==> config.mk <==
export PLATFORM = ihp-sg13g2
export DESIGN_NAME = alu_issue_stage
export DESIGN_NICKNAME = d
export VERILOG_FILES = /design/src/rtl/alu_issue_pkg.sv /design/src/rtl/issue_regfile.sv /design/src/rtl/alu_issue_stage.sv
export SDC_FILE = /design/constraint.sdc
export NUM_CORES = 1
export LEC_CHECK = 0
export BUFFER_PORTS_ARGS = -buffer_cell sg13g2_buf_2
export CAP_MARGIN = 20
export CORE_MARGIN = 30
export CORE_UTILIZATION = 45
export DETAILED_ROUTE_END_ITERATION = 7
export PLACE_DENSITY = 0.67
export SLEW_MARGIN = 40
export SYNTH_ARGS = -nofsm -noshare
export SYNTH_HDL_FRONTEND = slang
export SYNTH_HIERARCHICAL = 1
export SYNTH_SLANG_ARGS = --single-unit
==> constraint.sdc <==
create_clock -name clk -period 1.4 [get_ports clk]
set_input_delay 0.14 -clock clk [delete_from_list [all_inputs] [get_ports clk]]
set_output_delay 0.14 -clock clk [all_outputs]
set_load 0.05 [all_outputs]
==> src/rtl/alu_issue_pkg.sv <==
// Shared constants for the ALU operand-issue stage: opcodes, instruction field
// positions, register-file geometry and the immediate sign-extension helper.
package alu_issue_pkg;

  localparam int NREGS = 8;
  localparam int REG_W = 16;
  localparam int IMM_W = 7;
  localparam int RA_W  = 3;

  localparam logic [1:0] OP_ADD = 2'b00;
  localparam logic [1:0] OP_ILL = 2'b01;
  localparam logic [1:0] OP_AND = 2'b10;
  localparam logic [1:0] OP_OR  = 2'b11;

  // instr: [15:14] op, [13:11] rd, [10:8] rs1, [7] imm_sel, [6:4] rs2 / [6:0] imm7
  localparam int OP_HI   = 15;
  localparam int OP_LO   = 14;
  localparam int RD_HI   = 13;
  localparam int RD_LO   = 11;
  localparam int RS1_HI  = 10;
  localparam int RS1_LO  = 8;
  localparam int ISEL_B  = 7;
  localparam int RS2_HI  = 6;
  localparam int RS2_LO  = 4;
  localparam int IMM_HI  = 6;
  localparam int IMM_LO  = 0;

  function automatic logic [REG_W-1:0] sext_imm(input logic [IMM_W-1:0] imm);
    return {{(REG_W-IMM_W){imm[IMM_W-1]}}, imm};
  endfunction

endpackage

==> src/rtl/issue_regfile.sv <==
// Architectural register file: two asynchronous read ports, one synchronous
// write port, r0 hardwired to zero. ALU_ISSUE_DBG_EN adds a third read port.
module issue_regfile
  import alu_issue_pkg::*;
(
  input  logic             clk,
  input  logic             rst_n,
  input  logic [RA_W-1:0]  i_raddr1,
  input  logic [RA_W-1:0]  i_raddr2,
  output logic [REG_W-1:0] o_rdata1,
  output logic [REG_W-1:0] o_rdata2,
  input  logic             i_we,
  input  logic [RA_W-1:0]  i_waddr,
  input  logic [REG_W-1:0] i_wdata
`ifdef ALU_ISSUE_DBG_EN
  ,
  input  logic [RA_W-1:0]  i_dbg_addr,
  output logic [REG_W-1:0] o_dbg_data
`endif
);

  logic [REG_W-1:0] r_mem [NREGS];

  always_ff @(posedge clk) begin
    if (!rst_n) begin
      for (int i = 0; i < NREGS; i++) r_mem[i] <= '0;
    end else if (i_we && (i_waddr != '0)) begin
      r_mem[i_waddr] <= i_wdata;
    end
  end

  assign o_rdata1 = (i_raddr1 == '0) ? '0 : r_mem[i_raddr1];
  assign o_rdata2 = (i_raddr2 == '0) ? '0 : r_mem[i_raddr2];

`ifdef ALU_ISSUE_DBG_EN
  assign o_dbg_data = (i_dbg_addr == '0) ? '0 : r_mem[i_dbg_addr];
`endif

endmodule

==> src/rtl/alu_issue_stage.sv <==
// Operand-issue stage feeding the 16-bit ALU: handshake, EX-result forwarding,
// EX register and writeback register. ALU_ISSUE_DBG_EN adds dbg_addr/dbg_data.
module alu_issue_stage
  import alu_issue_pkg::*;
(
  input  logic             clk,
  input  logic             rst_n,
  input  logic             instr_valid,
  output logic             instr_ready,
  input  logic [15:0]      instr,
  input  logic             stall,
  output logic [REG_W-1:0] alu_in1,
  output logic [REG_W-1:0] alu_in2,
  output logic [1:0]       alu_con_sig,
  input  logic [REG_W-1:0] alu_out,
  output logic             wb_valid,
  output logic [RA_W-1:0]  wb_rd,
  output logic [REG_W-1:0] wb_data,
  output logic             illegal_op
`ifdef ALU_ISSUE_DBG_EN
  ,
  input  logic [RA_W-1:0]  dbg_addr,
  output logic [REG_W-1:0] dbg_data
`endif
);

  logic [1:0]       w_op;
  logic [RA_W-1:0]  w_rd, w_rs1, w_rs2;
  logic             w_imm_sel;
  logic [IMM_W-1:0] w_imm;
  logic             w_accept, w_ex_wen;
  logic [REG_W-1:0] w_rf_rd1, w_rf_rd2, w_op1, w_op2;

  logic             r_ex_valid;
  logic [1:0]       r_ex_op;
  logic [RA_W-1:0]  r_ex_rd;
  logic [REG_W-1:0] r_alu_in1, r_alu_in2;
  logic [1:0]       r_alu_con;
  logic             r_wb_valid;
  logic [RA_W-1:0]  r_wb_rd;
  logic [REG_W-1:0] r_wb_data;
  logic             r_illegal;

  assign w_op      = instr[OP_HI:OP_LO];
  assign w_rd      = instr[RD_HI:RD_LO];
  assign w_rs1     = instr[RS1_HI:RS1_LO];
  assign w_imm_sel = instr[ISEL_B];
  assign w_rs2     = instr[RS2_HI:RS2_LO];
  assign w_imm     = instr[IMM_HI:IMM_LO];

  assign instr_ready = rst_n & ~stall;
  assign w_accept    = instr_valid & instr_ready;
  assign w_ex_wen    = r_ex_valid & (r_ex_op != OP_ILL) & (r_ex_rd != '0);

  issue_regfile u_rf (
    .clk      (clk),
    .rst_n    (rst_n),
    .i_raddr1 (w_rs1),
    .i_raddr2 (w_rs2),
    .o_rdata1 (w_rf_rd1),
    .o_rdata2 (w_rf_rd2),
    .i_we     (w_ex_wen),
    .i_waddr  (r_ex_rd),
    .i_wdata  (alu_out)
`ifdef ALU_ISSUE_DBG_EN
    ,
    .i_dbg_addr (dbg_addr),
    .o_dbg_data (dbg_data)
`endif
  );

  // The EX result is only committed at the next edge, so a dependent read takes it live.
  assign w_op1 = (w_ex_wen && (r_ex_rd == w_rs1) && (w_rs1 != '0)) ? alu_out : w_rf_rd1;
  assign w_op2 = (w_ex_wen && (r_ex_rd == w_rs2) && (w_rs2 != '0)) ? alu_out : w_rf_rd2;

  always_ff @(posedge clk) begin
    if (!rst_n) begin
      r_ex_valid <= 1'b0;
      r_ex_op    <= OP_ADD;
      r_ex_rd    <= '0;
      r_alu_in1  <= '0;
      r_alu_in2  <= '0;
      r_alu_con  <= OP_ADD;
      r_wb_valid <= 1'b0;
      r_wb_rd    <= '0;
      r_wb_data  <= '0;
      r_illegal  <= 1'b0;
    end else begin
      r_ex_valid <= w_accept;
      r_illegal  <= w_accept && (w_op == OP_ILL);
      if (w_accept) begin
        r_ex_op   <= w_op;
        r_ex_rd   <= w_rd;
        r_alu_in1 <= w_op1;
        r_alu_in2 <= w_imm_sel ? sext_imm(w_imm) : w_op2;
        r_alu_con <= (w_op == OP_AND || w_op == OP_OR) ? w_op : OP_ADD;
      end
      r_wb_valid <= w_ex_wen;
      if (w_ex_wen) begin
        r_wb_rd   <= r_ex_rd;
        r_wb_data <= alu_out;
      end
    end
  end

  assign alu_in1     = r_alu_in1;
  assign alu_in2     = r_alu_in2;
  assign alu_con_sig = r_alu_con;
  assign wb_valid    = r_wb_valid;
  assign wb_rd       = r_wb_rd;
  assign wb_data     = r_wb_data;
  assign illegal_op  = r_illegal;

endmodule

# Word-level counts from Yosys, hierarchy flattened
# Memories as Yosys holds them, arrays and structs flattened.
# Cells that the tools add are included.
# totals
ramBits	128
inputBits	36
ff_bits	61
mem_count	1
output_inout_bits	56
elab_cells	48
# mem_list
memory	depth	word_bits	rd	rd_ports_with_merged_regs	write_ports	line_no	rtl
u_rf.r_mem	8	16	2	0	8	issue_regfile.sv:22	logic [REG_W-1:0] r_mem [NREGS];
# op_classes
bitwise_logic	5
eq_ne	6
muxes	13
reduce_logical	13
# op_table
operator	count
16-bit two-way mux	6
16-bit OR reduction	1
3-bit nonzero test	3
3-bit == test	2
1-bit logical AND	6
3-bit zero test	2
1-bit two-way mux	5
1-bit AND	4
2-bit == test, second input constant	2
3-bit two-way mux	1
2-bit by 1-bit == test with 1-bit output, second input constant	1
2-bit two-way mux	1
2-bit by 1-bit != test with 1-bit output, second input constant	1
1-bit logical OR	1
1-bit inverter	1

# Depth between registers and ports, before layout
# depth
word_depth	9
ltp_mapped	10
depth_no_buf	6

# Modules after synthesis
# The synthesis kept the hierarchy.
# by_module_without_submodules
mod	seq_area_each_um2	cells_per_inst	instances	area_per_inst_um2
issue_regfile	5486.7	662	1	12243.6
alu_issue_stage	2939.3	336	1	5670.0

# Least setup slack after synthesis
# No wires, ideal clock.
# synth_path
path_type	reg2reg
start	register r_ex_rd[2]
end	memory u_rf.r_mem[1][10]
synth_period_minus_slack_ns	1.486
arrival_time_ns	1.368
required_time_ns	1.282
stages_incl_launch_ff	11
n_path_buf	4
setup_ns	0.118
slack_ns	-0.086
cell_sequence	dfrbpq_1 > or3_1 > nand3_1 > buf_2 > buf_1 > inv_1 > nand3_1 > or3_1 > buf_8 > buf_16 > mux2_1
# synth_rtl
item	line_no	rtl
from (decl)	alu_issue_stage.sv:36	logic [RA_W-1:0] r_ex_rd;
from (signal assigned)	alu_issue_stage.sv:93	r_ex_rd <= w_rd;
to (decl)	issue_regfile.sv:22	

==> results.toml <==
[layout]
antennaDiodeCount = 0
layout_common_cells = "tiehi, mux2_1, dfrbpq_1, and2_1, buf_2"
design_area_um2 = 22300
finalNetCount = 1422
final_common_cell = "tiehi"
syn_to_final_growth_pct = 24.7
drive_gt1_share_pct = 14.8
fillCellCount = 2061

[clock_tree]
path_clk_slew_ns = 0.03
h-tree-depth = 5
cts_root_buf = "buf_8"
cts_tree = "done"
cts_buffers = 49
clock_latency_ns = 0.38
cts.path.max_buffers = 3
cts.sinks = 172

[synth]
syn_area_um2 = 17900
ys.warnings.count = 4
yosysUniqueCellTypes = 26
synthMuxAreaShare_pct = 17.3
synth_comb_area_leader = "simple AND/OR/NAND/NOR gates"
avgSynthCellArea_um2 = 17.9
synthSimpleGateAreaFrac_pct = 17.3
synth_compound_area_share_pct = 11.2
synth-seq-cells = 172
synth-xor-area-share_pct = 0.486
yosysSeqAreaShare_pct = 47.0
synth_cells = 998

[sta]
slew_viol_final = 0
relSlewSlack_pct = 87.0
post-route-period-util_pct = 95.5
setup_viol = 0
hold_violations = 0
drv_fanout = 1
min_period_ns = 1.34
fin_worst_skew_ns = 0.00948
worst_slew_pin_slew_ns = 0.326
rsz0062_at_grt = "true"
fmax_mhz = 748
finalHoldWorstSlack_ns = 0.0426

[die]
die_y_um = 260
dieWidth_um = 260
coreArea_um2 = 39200
dieArea_um2 = 67400
io-pin-count = 92
n_tap_cell = 0
rows = 52
start_util_pct = 45.8

[drt]
first_pass_iters = 4
drc = 0
via_count = 8085
ant_nets = 0
wl_per_cell_um = 27.8
viasPerCell = 5.79
drt-initial-drc-count = 410
totalWireLength_um = 38800

[power_and_ir_drop]
clock_power_share_pct = 39.9
power_density_nw_per_um2 = 567
p_seq_share_pct = 53.4
sw_frac_of_total_pct = 17.5
power.share.combinational_pct = 6.8
intPower_mw = 10.5
vdd_drop_max_mv = 13.6
p_sw_mw = 2.22
p_leak_nw = 1200

[critical_path]
max_stage_delay_ns = 0.22
crit_path_cell_trace = "or3_1 > nand3_1 > inv_2 > nand3_1 > buf_4 > or3_1 > buf_4 > mux2_1"
crit_family = "simple AND/OR/NAND/NOR gates"
r2r_start = "r_ex_rd[2]"
r2r_end = "u_rf/r_mem[1][14]"
critPathBufInv = 3
worstSetupStartpoint = "r_ex_rd[2]"
cp.arrival_ns = 1.59
crit_fanout = 7
ff2ff_setup_slack_ns = 0.06
cp.depth = 8
critPathLaunchType = "register"
endpoint_kind = "register"
crit_path_end = "u_rf/r_mem[1][14]"
timing_worst_setup_path_type = "register to register"
r2r_cells = 8
worst_path_max_delay_cell = "or3_1"
cp.required_ns = 1.65

[min_path]
hp-start = "instr[2]"
hold_class = "primary input to register"

[global_routing]
antenna_found_initial = 0
grt_pass1_vias = 8451
grt_use_total_pct = 7.49
overflow = 0
grt_max_degree = 17
grt_pass1_wl_um = 59000

[placed_design]
dp_hpwl_um = 30200
portBuffers = 91
dpl-instance-area_um2 = 20600
place_congestion = 0.548

[run_status]
violations = "fanout limit"
status = "complete, but fails checks"

[job]
max-cap-violations = 0
==> logic make-up after synthesis <==
logic type / after synthesis
AO/OA/AOI/OAI: 178
buffers and inverters: 131
XOR/XNOR: 6
AND/OR/NAND/NOR: 338
flip-flops: 172
multiplexers: 171
other: 2
==> sequential cells by signal (all words and copies together), names as in the netlist, 2 cells and up <==
signal and cells:
u_rf/r_mem 112, alu_in1 16, alu_in2 16, wb_data 16, r_ex_rd 3, wb_rd 3
r_ex_op 2
==> worst min path at each step <==
stage / to / slack, ns / cells after the start
after detailed placement: wb_rd[0] / 0.28 / 2
final: alu_in2[2] / 0.04 / 5
after CTS: wb_data[11] / 0.01 / 3
after floorplan: illegal_op / 0.20 / 1
after global placement: wb_rd[2] / 0.28 / 2
after global routing: alu_in1[4] / 0.01 / 3
==> stage by stage <==
| step | setup TNS [ns] | setup slack [ns] | cells | total power, mW | util, % |
|---|---|---|---|---|---|
| 5_1_grt | -0.0306 | -0.0116 | 1396 | 13.0 | 57.1 |
| 2_1_floorplan | 0 | 0.0269 | 1168 | 7.34 | - |
| 3_3_place_gp | 0 | 0.0476 | 1323 | 7.65 | 52.5 |
| 3_5_place_dp | -0.0969 | -0.0693 | 1324 | 7.66 | 52.5 |
| 4_1_cts | 0 | 0.0172 | 1392 | 12.7 | 56.8 |
| 6_report | 0 | 0.0633 | 1396 | 12.7 | 57.1 |
==> power groups by stage <==
stage	registers, mW	clock network (mW)	logic [mW]
finish	6.76	5.05	0.860
global route	6.76	5.32	0.945
CTS	6.76	5.10	0.853
detailed placement	6.82	0	0.838
global placement	6.82	0	0.832
floorplan	6.91	0	0.428
==> layout make-up <==
class                           instances  area [µm²]  area share (%)
Sequential cell                       172        8430            37.7
Multi-Input combinational cell        693        8300            37.1
Timing Repair Buffer                  272        2650            11.9
Clock buffer                           49        1500            6.73
Tie cell                              172        1250            5.59
Inverter                               26         143           0.642
Clock inverter                         12        65.3           0.292
==> cells in the mapped netlist <==
| cell type | instances | area (µm²) |
|---|---|---|
| buf_16 | 1 | 45.4 |
| nand3_1 | 42 | 381 |
| nand2b_1 | 69 | 626 |
| dfrbpq_1 | 172 | 8430 |
| nor4_1 | 6 | 65.3 |
| nor3_1 | 7 | 63.5 |
| and2_1 | 141 | 1280 |
| a21oi_1 | 33 | 299 |
| nand3b_1 | 17 | 216 |
| a221oi_1 | 64 | 929 |
| mux2_1 | 171 | 3100 |
| nor2_1 | 16 | 116 |
| buf_1 | 63 | 457 |
| a21o_1 | 10 | 127 |
| o21ai_1 | 71 | 644 |
| buf_2 | 26 | 236 |
| buf_8 | 9 | 212 |
| or3_1 | 2 | 25.4 |
| nand2_1 | 21 | 152 |
| xor2_1 | 6 | 87.1 |
| nor4_2 | 2 | 43.5 |
| inv_1 | 26 | 142 |
| buf_4 | 6 | 87.1 |
| nor2b_1 | 14 | 127 |
| or2_1 | 1 | 9.07 |
| tiehi | 2 | 14.5 |
==> per-layer routing <==
layer	vias up	track usage, %	wire (µm)
Metal4	4	0.189	1060
Metal3	147	13.0	18500
Metal1	4243	-	-
Metal2	3691	17.2	19300
Metal5	-	0	8
==> worst reg2reg max path, delay by kind of cell, from the launching register on <==
kind	cells	stage delay [ns]
and+or+nand+nor	4	0.56
buffers and inverters	3	0.33
DFF	1	0.18
muxes	1	0.15
==> repair_timing <==
item	4_1_cts	5_1_grt
hold endpoints to repair	6	0
hold buffers	7	0
endpoints found under the setup margin	0	129
resized for setup	0	13
setup buffers	0	4
(Power assumes the default switching activity.)
